==> src/rtl/fp8_pkg.sv <==
// ============================================================================
// Module      : fp8_pkg
// Description : Shared widths, state encodings, special values and raw-word
//               field positions for the fp8 normalise/round stage.
// Revision    : 1.0  initial release
// ============================================================================
`default_nettype none

package fp8_pkg;

    localparam int EXP_W     = 4;
    localparam int MAN_W     = 3;
    localparam int BIAS      = 7;
    localparam int RAW_W     = 16;
    localparam int EXP_INT_W = 8;
    localparam int SIG_W     = 8;

    typedef logic [1:0] state_t;
    localparam state_t ST_IDLE  = 2'd0;
    localparam state_t ST_NORM  = 2'd1;
    localparam state_t ST_ROUND = 2'd2;
    localparam state_t ST_DONE  = 2'd3;

    // Magnitude patterns (everything but the sign bit)
    localparam logic [EXP_W+MAN_W-1:0] INF  = {4'b1111, 3'b000};
    localparam logic [EXP_W+MAN_W-1:0] MAXF = {4'b1110, 3'b111};

    localparam int RAW_SIGN   = 15;
    localparam int RAW_EXP_HI = 14;
    localparam int RAW_EXP_LO = 8;
    localparam int RAW_SIG_HI = 7;
    localparam int RAW_SIG_LO = 0;

    function automatic logic signed [EXP_INT_W-1:0] raw_exp(input logic [RAW_W-1:0] raw);
        return {{(EXP_INT_W - (RAW_EXP_HI - RAW_EXP_LO + 1)){raw[RAW_EXP_HI]}},
                raw[RAW_EXP_HI:RAW_EXP_LO]};
    endfunction

endpackage

`default_nettype wire

==> src/rtl/fp8_round_rne.sv <==
// ============================================================================
// Module      : fp8_round_rne
// Description : Combinational round-to-nearest-even of a 4-bit significand
//               (hidden + 3 mantissa bits) with exponent adjust and flags.
// Revision    : 1.0  initial release
// ============================================================================
`default_nettype none

import fp8_pkg::*;

module fp8_round_rne #(
    parameter int BIAS = fp8_pkg::BIAS
) (
    input  logic [MAN_W:0]                 m,
    input  logic                           guard,
    input  logic                           st,
    input  logic signed [EXP_INT_W-1:0]    exponent,
    output logic [EXP_W-1:0]               field,
    output logic [MAN_W-1:0]               man,
    output logic                           carry,
    output logic                           ovf,
    output logic                           unf
);

    localparam logic signed [EXP_INT_W-1:0] C_EXP_OVF = EXP_INT_W'(2 * BIAS + 1);

    logic                          w_round_up;
    logic [MAN_W+1:0]              w_sum;
    logic [MAN_W:0]                w_m_r;
    logic signed [EXP_INT_W-1:0]   w_exp_r;

    always_comb begin
        w_round_up = guard & (st | m[0]);
        w_sum      = {1'b0, m} + {{(MAN_W + 1){1'b0}}, w_round_up};
        carry      = w_sum[MAN_W+1];
        w_m_r      = carry ? {1'b1, {MAN_W{1'b0}}} : w_sum[MAN_W:0];
        w_exp_r    = exponent + (carry ? EXP_INT_W'(1) : EXP_INT_W'(0));
        // A subnormal that rounds up sets the hidden bit at E==1, so the
        // field naturally becomes 1 here.
        field      = w_m_r[MAN_W] ? w_exp_r[EXP_W-1:0] : {EXP_W{1'b0}};
        man        = w_m_r[MAN_W-1:0];
        ovf        = w_m_r[MAN_W] && (w_exp_r >= C_EXP_OVF);
        unf        = (field == {EXP_W{1'b0}}) && (guard | st);
    end

endmodule

`default_nettype wire

==> src/rtl/fp8_norm_round.sv <==
// ============================================================================
// Module      : fp8_norm_round
// Description : Iterative normaliser (one shift per clock) plus RNE rounding
//               of a raw fp8 product, valid/ready on both sides.
//               Option FP8_SATURATE_EN: overflow gives max finite, not inf.
// Revision    : 1.0  initial release
// ============================================================================
`default_nettype none

import fp8_pkg::*;

module fp8_norm_round #(
    parameter int BIAS      = fp8_pkg::BIAS,
    parameter int MAX_SHIFT = 9
) (
    input  logic        clk,
    input  logic        rst,
    input  logic        in_valid,
    output logic        in_ready,
    input  logic [15:0] in_data,
    output logic        out_valid,
    input  logic        out_ready,
    output logic [7:0]  out_data,
    output logic        out_ovf,
    output logic        out_unf
);

    localparam int CNT_W = $clog2(MAX_SHIFT + 1);
    localparam logic [CNT_W-1:0] C_MAX_SHIFT = CNT_W'(MAX_SHIFT);

`ifdef FP8_SATURATE_EN
    localparam bit C_SATURATE = 1'b1;
`else
    localparam bit C_SATURATE = 1'b0;
`endif

    localparam logic [EXP_W+MAN_W-1:0] C_OVF_MAG = C_SATURATE ? MAXF : INF;
    localparam logic [EXP_W+MAN_W-1:0] C_ZERO    = {(EXP_W + MAN_W){1'b0}};

    state_t                       r_state;
    logic                         r_alive;
    logic                         r_sign;
    logic signed [EXP_INT_W-1:0]  r_exp;
    logic [SIG_W-1:0]             r_sig;
    logic                         r_sticky;
    logic [CNT_W-1:0]             r_cnt;
    logic [7:0]                   r_data;
    logic                         r_ovf;
    logic                         r_unf;

    logic                         w_shift;
    logic [SIG_W-1:0]             w_sig_nx;
    logic signed [EXP_INT_W-1:0]  w_exp_nx;
    logic                         w_sticky_nx;
    logic [CNT_W-1:0]             w_cnt_nx;
    logic                         w_flush;

    logic [EXP_W-1:0]             w_field;
    logic [MAN_W-1:0]             w_man;
    logic                         w_carry_unused;
    logic                         w_rnd_ovf;
    logic                         w_rnd_unf;

    assign in_ready  = r_alive && (r_state == ST_IDLE);
    assign out_valid = (r_state == ST_DONE);
    assign out_data  = r_data;
    assign out_ovf   = r_ovf;
    assign out_unf   = r_unf;

    // Single normalisation step; right shifts (overflowed significand or
    // denormalisation) take priority over the left shift.
    always_comb begin
        w_shift     = 1'b0;
        w_sig_nx    = r_sig;
        w_exp_nx    = r_exp;
        w_sticky_nx = r_sticky;
        if (r_sig[SIG_W-1] || (r_exp < EXP_INT_W'(1))) begin
            w_shift     = 1'b1;
            w_sig_nx    = r_sig >> 1;
            w_exp_nx    = r_exp + EXP_INT_W'(1);
            w_sticky_nx = r_sticky | r_sig[0];
        end else if (!r_sig[SIG_W-2] && (r_exp > EXP_INT_W'(1))) begin
            w_shift     = 1'b1;
            w_sig_nx    = r_sig << 1;
            w_exp_nx    = r_exp - EXP_INT_W'(1);
        end
        w_cnt_nx = r_cnt + CNT_W'(1);
        w_flush  = w_shift && ((w_cnt_nx == C_MAX_SHIFT) || (w_sig_nx == {SIG_W{1'b0}}));
    end

    fp8_round_rne #(
        .BIAS (BIAS)
    ) u_round (
        .m        ({r_sig[6], r_sig[5:3]}),
        .guard    (r_sig[2]),
        .st       (r_sig[1] | r_sig[0] | r_sticky),
        .exponent (r_exp),
        .field    (w_field),
        .man      (w_man),
        .carry    (w_carry_unused),
        .ovf      (w_rnd_ovf),
        .unf      (w_rnd_unf)
    );

    always_ff @(posedge clk or posedge rst) begin
        if (rst) begin
            r_state  <= ST_IDLE;
            r_alive  <= 1'b0;
            r_sign   <= 1'b0;
            r_exp    <= '0;
            r_sig    <= '0;
            r_sticky <= 1'b0;
            r_cnt    <= '0;
            r_data   <= '0;
            r_ovf    <= 1'b0;
            r_unf    <= 1'b0;
        end else begin
            r_alive <= 1'b1;
            case (r_state)
                ST_IDLE: begin
                    if (in_valid && in_ready) begin
                        r_sign   <= in_data[RAW_SIGN];
                        r_exp    <= raw_exp(in_data);
                        r_sig    <= in_data[RAW_SIG_HI:RAW_SIG_LO];
                        r_sticky <= 1'b0;
                        r_cnt    <= '0;
                        r_ovf    <= 1'b0;
                        r_unf    <= 1'b0;
                        if (in_data[RAW_SIG_HI:RAW_SIG_LO] == {SIG_W{1'b0}}) begin
                            r_data  <= {in_data[RAW_SIGN], C_ZERO};
                            r_state <= ST_DONE;
                        end else begin
                            r_state <= ST_NORM;
                        end
                    end
                end
                ST_NORM: begin
                    if (w_shift) begin
                        r_sig    <= w_sig_nx;
                        r_exp    <= w_exp_nx;
                        r_sticky <= w_sticky_nx;
                        r_cnt    <= w_cnt_nx;
                        if (w_flush) begin
                            r_data  <= {r_sign, C_ZERO};
                            r_ovf   <= 1'b0;
                            r_unf   <= 1'b1;
                            r_state <= ST_DONE;
                        end
                    end else begin
                        r_state <= ST_ROUND;
                    end
                end
                ST_ROUND: begin
                    r_data  <= {r_sign, (w_rnd_ovf ? C_OVF_MAG : {w_field, w_man})};
                    r_ovf   <= w_rnd_ovf;
                    r_unf   <= w_rnd_unf;
                    r_state <= ST_DONE;
                end
                ST_DONE: begin
                    if (out_ready) begin
                        r_state <= ST_IDLE;
                    end
                end
                default: r_state <= ST_IDLE;
            endcase
        end
    end

endmodule

`default_nettype wire

==> config.mk <==
export PLATFORM = ihp-sg13g2
export DESIGN_NAME = fp8_norm_round
export DESIGN_NICKNAME = d
export VERILOG_FILES = /design/src/rtl/fp8_pkg.sv /design/src/rtl/fp8_round_rne.sv /design/src/rtl/fp8_norm_round.sv
export SDC_FILE = /design/constraint.sdc
export NUM_CORES = 1
export LEC_CHECK = 0
export BUFFER_PORTS_ARGS = -buffer_cell sg13g2_buf_2
export CORE_MARGIN = 17
export CORE_UTILIZATION = 40
export DETAILED_ROUTE_END_ITERATION = 8
export SLEW_MARGIN = 20
export SYNTH_ARGS = -nofsm -noshare
export SYNTH_HDL_FRONTEND = slang
export SYNTH_HIERARCHICAL = 1
export SYNTH_SLANG_ARGS = --single-unit
==> constraint.sdc <==
create_clock -name clk -period 4.65 [get_ports clk]
set_clock_uncertainty 0.2 [all_clocks]
set_input_delay 0.93 -clock clk [delete_from_list [all_inputs] [get_ports clk]]
set_output_delay 0.93 -clock clk [all_outputs]
set_load 0.05 [all_outputs]
; ---- Word-level counts from Yosys, hierarchy flattened
; Cells that the tools add are included.
[word_totals]
reg_bits = 35
inputBits = 20
out_inout_bits = 12
elab_cells = 98
[op_classes]
addsub = 5
magnitude_cmp = 3
n_eq_ne = 12
n_mux = 40
bitwise_logic = 6
n_reduce_logical = 22
[ops]
columns = op, n
row1 = $mux 8, 12
row2 = $pmux 8 s2, 2
row3 = $pmux 8 s3, 1
row4 = $logic_not 8->1, 2
row5 = $mux 4, 4
row6 = $reduce_and 4->1, 3
row7 = $mux 1, 10
row8 = $mux 2, 5
row9 = $add 8x2->8 const B, 1
row10 = $add 8x8->8, 1
row11 = $ge 8x5->1 const B, 1
row12 = $gt 8x2->1 const B, 1
row13 = $lt 8x2->1 const B, 1
row14 = $pmux 2 s4, 1
row15 = $pmux 4 s2, 1
row16 = $sub 8x2->8 const B, 1
row17 = $mux 7, 1
row18 = $logic_and 1x1->1, 6
row19 = $ne 2x1->1 const B, 3
row20 = $ne 2x2->1 const B, 3
row21 = $ne 3x3->1 const B, 2
row22 = $pmux 1 s3, 2
row23 = $reduce_and 3->1, 2
row24 = $add 4x1->5, 1
row25 = 15 further kinds, 21

; ---- Depth between registers and ports, before layout
; Gate-level depths: netlist (run 1).
[depth]
word_depth = 11
depth_mapped = 9
ltp_nobuf = 7

; ---- Hierarchy
; The synthesis (run 1) kept the hierarchy.
[by_module_without_submodules]
columns = module, n_inst, cells_per_inst, area_each_um2, seq_area_each_um2
row1 = fp8_norm_round, 1, 280, 4181.7, 1714.6
row2 = fp8_round_rne, 1, 48, 497.1, 0.0

; ---- Worst setup path before layout (run 1)
; OpenSTA, ideal clock, no wires.
[synth_timing]
kind = input to register
startpoint = input in_data[5]
endpoint = register r_data[7], in the netlist out_data[7]
setup_time_ns = 0.123
arrival_time_ns = 1.656
required_ns = 4.327
setup_slack_ns = 2.671
cell_stages = 6
n_path_buf = 1
cell_sequence = nor4_1 > nand2_1 > o21ai_1 > and4_1 > buf_8 > mux2_1
[synth_between]
elab_chain_cells = 3
[synth_rtl]
columns = item, line_no
row1 = start: declaration, fp8_norm_round.sv:20  ; input logic [15:0] in_data,
row2 = $logic_not 8->1, fp8_norm_round.sv:129  ; if (in_data[RAW_SIG_HI:RAW_SIG_LO] == {SIG_W{1'b0}}) begin
row3 = $ne 2x1->1 (no source line), -
row4 = $reduce_and 5->1 (no source line), -
row5 = end signal: assignment, fp8_norm_round.sv:130  ; r_data <= {in_data[RAW_SIGN], C_ZERO};
row6 = end signal: assignment, fp8_norm_round.sv:144  ; r_data <= {r_sign, C_ZERO};
row7 = end signal: assignment, fp8_norm_round.sv:154  ; r_data <= {r_sign, (w_rnd_ovf ? C_OVF_MAG : {w_field, w_man})};
row8 = end: declaration, fp8_norm_round.sv:47  ; logic [7:0] r_data;
; No other way between the ends.
; A chain may end at the register's enable or synchronous reset.

; ---- Worst setup path in the final report (run 1)
[layout_timing]
startpoint = register r_state[1]
endpoint = output in_ready
[layout_between]
elab_chain_cells = 2
[layout_rtl]
columns = item, line_no
row1 = start: declaration, fp8_norm_round.sv:40  ; state_t r_state;
row2 = start signal: assignment, fp8_norm_round.sv:107  ; r_state <= ST_IDLE;
row3 = start signal: assignment, fp8_norm_round.sv:131  ; r_state <= ST_DONE;
row4 = start signal: assignment, fp8_norm_round.sv:133  ; r_state <= ST_NORM;
row5 = $logic_not 2->1, fp8_norm_round.sv:64  ; assign in_ready = r_alive && (r_state == ST_IDLE);
row6 = $logic_and 1x1->1, fp8_norm_round.sv:64
row7 = end: declaration, fp8_norm_round.sv:19  ; output logic in_ready,
; No other way between the ends.

==> results.cfg, run 1 <==
[run_status]
status = finished clean

[critical_path]
worstRegToRegCells = 7
crit_type = flip-flop to primary output
worstPathMaxFanout = 7
reg2reg_from = r_exp[3]$_DFFE_PP0P_
rrSetupSlack_ns = 2.59
cpPeakStageDelay_ns = 0.22
crit_required_ns = 3.52
crit_arrival_ns = 1.11
cpMaxStageDelayCell = dfrbpq_1
crit_start = r_state[1]$_DFFE_PP0P_
crit_end = in_ready
start_kind = flip-flop
worstPathCellList = buf_1 > nor2_1 > and2_1 > buf_2
reg2reg_to = r_sig[3]$_DFFE_PP0P_
cp-end-kind = primary output

[global_routing]
antenna_found_initial = 0
grtUsagemetal2_pct = 15.9
grt_overflow_total = 0
grt_util_metal3_pct = 11.8
grtUsageTotal_pct = 6.82
grt_pass1_wl_um = 15600
busiest_layer = Metal2
grtUsagemetal4_pct = 0
grt_pass1_vias = 2517
grt_max_degree = 9

[synth]
synth-warning-count = 4
syn_nets = 347
postSynthAreaPerCell_um2 = 14.3
netlist_area_um2 = 4670
synthCells = 327

[finish]
final_common_cell = o21ai_1
final_cell_mix = 48 x o21ai_1, 35 x dfrbpq_1, 32 x inv_1
diodes = 0
area_delta_synth_final_pct = 8.86
drive_above_1_share_pct = 14.4
nets = 400
final_area_um2 = 5080

[sta]
relSlewSlack_pct = 80.2
rsz0062_at_grt = no
timing.hold.ws_ns = 0.0977
fin_tns_setup_ns = 0
slew_violations = 0
drv_fanout = 0
fin_crit_ns = 2.24
hold_violations = 0
setup_viol = 0
tightestPinTransition_ns = 0.496
fin_crit_sh_pct = 48.1
fmax_mhz = 447

[power]
irDropWorstVdd_mv = 2.90
power_mw = 1.74
p_leak_nw = 409
power_density_nw_per_um2 = 342

[floorplan]
num_rows = 28
initial_utilization_pct = 41.0
io_pins = 32
die_y_um = 142
die_w_um = 142
core-area_um2 = 11400
die_area_um2 = 20200
n_tap_cell = 0

[route]
routed_wl_um = 9750
viasPerCell = 6.70
num_vias = 2566
wire_per_inst_um = 25.4
dr.first_iter.drc_count = 187
first_pass_iters = 4
ant_nets = 0
drc = 0

[placement]
gp_congestion = 0.503
port_buffers = 31
placed_area_um2 = 4930
dpl.hpwl_um = 7660

[cts]
cts_tree = built
cts_hold_buf = 0
clockBufferDepth = 2
postCtsSetupBuffers = 0
clock_latency_ns = 0.23
cts_root_buffer = buf_4
clk_pin_slew_ns = 0.04
h-tree-depth = 3
cts_resized = 0
cts_buffers = 9
cts_num_sinks = 35

[run]
cap_violations = 0

[worst_hold_path]
min_path_type = flip-flop to flip-flop
## sequential cells by signal, summed over array words and instances, names as in the netlist
name	flops
out_data	8
out_ovf	1
out_unf	1
r_alive	1
r_cnt	4
r_exp	8
r_sig	8
r_sign	1
r_state	2
r_sticky	1
## per-stage QoR
stage          setup slack (ns)  util (%)  instances
2_1_floorplan              2.67         -        327
3_3_place_gp               2.42      43.3        369
3_5_place_dp               2.41      43.3        369
4_1_cts                    2.42      44.7        383
5_1_grt                    2.30      44.7        383
6_report                   2.41      44.7        383
## area by class of cell
| cell class | count | area (um2) |
|---|---|---|
| Fill cell | 726 | 6300 |
| Inverter | 27 | 147 |
| Timing Repair Buffer | 59 | 484 |
| Sequential cell | 35 | 1710 |
| Clock inverter | 5 | 27.2 |
| Multi-Input combinational cell | 247 | 2570 |
| Tie cell | 1 | 7.26 |
| Clock buffer | 9 | 131 |
## layer usage
metal	up-vias	wire [um]	part of all wire [%]
Metal2	1185	4630	47
Metal4	4	414	4.2
Metal1	1302	-	-
Metal5	-	24	0.25
Metal3	75	4680	48
## where the power goes
group          switching [mW]  total [mW]  internal [mW]
combinational           0.556       0.896          0.340
clock                  0.0745       0.149         0.0741
sequential             0.0944       0.692          0.598
## worst min path at each step
stage	from	end	slack, ns	cells past startpoint
2_1_floorplan	r_sticky$_DFFE_PP0P_	r_sticky$_DFFE_PP0P_	0.07	2
3_3_place_gp	r_sticky$_DFFE_PP0P_	r_sticky$_DFFE_PP0P_	0.08	2
3_5_place_dp	r_sticky$_DFFE_PP0P_	r_sticky$_DFFE_PP0P_	0.09	2
4_1_cts	r_sticky$_DFFE_PP0P_	r_sticky$_DFFE_PP0P_	0.10	2
5_1_grt	out_data[2]$_DFFE_PP0P_	out_data[2]$_DFFE_PP0P_	0.11	2
6_report	out_data[6]$_DFFE_PP0P_	out_data[6]$_DFFE_PP0P_	0.1	2
## critical path: cells and delay by family (launching register included)
family	cells	cell delay, ns
buffers and inverters	2	0.31
flip-flops	1	0.22
AND/OR/NAND/NOR	2	0.35
(Power assumes the default switching activity.)
==> inputs of run 2 (changes only) <==
--- a/config.mk
+++ b/config.mk
@@ -5,6 +5,7 @@
 export SDC_FILE = /design/constraint.sdc
 export NUM_CORES = 1
 export LEC_CHECK = 0
+export ABC_AREA = 1
 export BUFFER_PORTS_ARGS = -buffer_cell sg13g2_buf_2
 export CORE_MARGIN = 17
 export CORE_UTILIZATION = 40
==> constraint.sdc (replaced) <==
create_clock -name clk -period 2.31 [get_ports clk]
set_clock_uncertainty 0.2 [all_clocks]
set_input_delay 0.462 -clock clk [delete_from_list [all_inputs] [get_ports clk]]
set_output_delay 0.462 -clock clk [all_outputs]
set_load 0.05 [all_outputs]
==> run 2 against run 1 <==
Effect of this change: first-iteration DRC count fell by 14%; combinational power rose by 91%; final area fell by 3.1%; register-to-register slack got worse by 2.2 ns; cell count rose by 3.9%; hold slack got worse by 0.014 ns; routed wire length fell by 14%; critical path depth rose by 9; non-clock buffer count fell by 7; critical path type is now flip-flop to flip-flop; critical endpoint is now r_exp[1]$_DFFE_PP0P_; largest cell class unchanged; highest routed layer unchanged.
==> results.cfg, run 2 <==
[sta]
hold_violations = 0
drv_fanout = 0
timing.hold.ws_ns = 0.0840
slew_violations = 0
rsz0062_at_grt = no
relSlewSlack_pct = 89.4
fin_crit_sh_pct = 84.0
setup_viol = 0
tightestPinTransition_ns = 0.266
fin_tns_setup_ns = 0
fin_crit_ns = 1.94
fmax_mhz = 515

[finish]
drive_above_1_share_pct = 24.4
area_delta_synth_final_pct = 9.21
multi_input_area_um2 = 2330
final_common_cell = nand2_1
regArea_um2 = 1710
nets = 415
diodes = 0
final_cell_mix = 48 x nand2_1, 45 x inv_1, 39 x o21ai_1
nFillCells = 686

[power]
pwr-share-clk_pct = 8.8
irDropWorstVdd_mv = 6.40
p_leak_nw = 385
p_switching_mw = 1.43
p_sw_share_pct = 42.1
comb_power_share_pct = 50.4
pwr-share-seq_pct = 40.9
power_mw = 3.40
power_density_nw_per_um2 = 690
p_int_mw = 1.97

[worst_hold_path]
min_path_type = flip-flop to flip-flop
worstHoldStart = out_ovf$_DFFE_PP0P_
min_delay_path_depth = 2
holdPathEnd = out_ovf$_DFFE_PP0P_

[critical_path]
cp-end-kind = flip-flop
start_kind = flip-flop
reg2reg_from = r_exp[1]$_DFFE_PP0P_
crit_type = flip-flop to flip-flop
worstRegToRegCells = 13
cpMaxStageDelayCell = dfrbpq_1
worstPathMaxFanout = 8
reg2reg_to = r_exp[1]$_DFFE_PP0P_
crit_required_ns = 2.23
cpPeakStageDelay_ns = 0.29
rrSetupSlack_ns = 0.37
crit_arrival_ns = 1.86
worstPathCellList = nor3_2 > nand3_1 > nand3_1 > buf_2 > inv_8 > nand2b_2 > nor2_2 > nor2_2 > nand2_2 > buf_1 > buf_1 > a21oi_1 > a21o_1

[route]
routed_wl_um = 8380
viasPerCell = 5.79
dr.first_iter.drc_count = 160
drc = 0
wire_per_inst_um = 21.1
first_pass_iters = 4
ant_nets = 0
num_vias = 2303

[floorplan]
io_pins = 32
n_tap_cell = 0
num_rows = 27
die_y_um = 140
die_w_um = 140
die_area_um2 = 19700
initial_utilization_pct = 41.9
core-area_um2 = 10800

[cts]
cts_num_sinks = 35
clk_pin_slew_ns = 0.04
cts_buffers = 9
cts_hold_buf = 0
postCtsSetupBuffers = 0
cts_tree = built
clock_latency_ns = 0.23
h-tree-depth = 3
clockBufferDepth = 2
cts_root_buffer = buf_4
cts_resized = 0

[placement]
dpl.hpwl_um = 6700
port_buffers = 31
gp_congestion = 0.480

[synth]
netlist_area_um2 = 4510
syn_nets = 363
synth-warning-count = 4
postSynthAreaPerCell_um2 = 13.2
synthCells = 343

[global_routing]
grt_util_metal3_pct = 10.3
grt_pass1_wl_um = 13600
grt_max_degree = 9
grtUsagemetal2_pct = 14.7
grtUsagemetal4_pct = 0
antenna_found_initial = 0
grt_pass1_vias = 2356
grt_overflow_total = 0
busiest_layer = Metal2
grtUsageTotal_pct = 6.14

[run_status]
status = finished clean

[run]
cap_violations = 0
[run 2: power by group through the flow]
stage	clock network [mW]	registers (mW)	logic (mW)
3_3_place_gp	0	1.40	1.66
5_1_grt	0.339	1.42	1.92
4_1_cts	0.310	1.39	1.69
2_1_floorplan	0	1.45	1.36
6_report	0.298	1.39	1.71
3_5_place_dp	0	1.40	1.69
[run 2: through the flow]
step	utilization (%)	setup slack (ns)	cells	cell area [um2]
after floorplan	-	0.750	343	4510
after global placement	44.1	0.284	383	4750
after detailed placement	44.1	0.179	383	4750
after CTS	45.6	0.162	397	4910
after global routing	45.7	0.183	398	4930
final	45.7	0.370	398	4930
[run 2: layout make-up]
type | count | area share (%)
Clock buffer | 9 | 2.65
Clock inverter | 5 | 0.552
Inverter | 46 | 5.60
Multi-Input combinational cell | 250 | 47.2
Sequential cell | 35 | 34.8
Tie cell | 1 | 0.147
Timing Repair Buffer | 52 | 9.02
[run 2: routing by layer]
layer   up-vias  wire length, um
Metal5        -                2
Metal4        2              274
Metal3       59             3820
Metal2      999             4290
Metal1     1243                -
[run 2: worst max-delay path, delay by kind of cell, from the launching register on]
family | cells | cell delay, ns
flip-flops | 1 | 0.29
AO/OA/AOI/OAI | 2 | 0.17
AND/OR/NAND/NOR | 7 | 0.57
buffers and inverters | 4 | 0.59
[run 2: worst max-delay path by stage]
stage | start | to | slack [ns] | cells past startpoint
global route | r_exp[1]$_DFFE_PP0P_ | r_exp[1]$_DFFE_PP0P_ | 0.18 | 13
global placement | r_exp[0]$_DFFE_PP0P_ | out_data[5]$_DFFE_PP0P_ | 0.28 | 17
detailed placement | r_exp[0]$_DFFE_PP0P_ | out_data[5]$_DFFE_PP0P_ | 0.18 | 17
floorplan | r_exp[0]$_DFFE_PP0P_ | out_data[3]$_DFFE_PP0P_ | 0.75 | 16
finish | r_exp[1]$_DFFE_PP0P_ | r_exp[1]$_DFFE_PP0P_ | 0.37 | 13
CTS | r_exp[0]$_DFFE_PP0P_ | out_data[1]$_DFFE_PP0P_ | 0.16 | 17
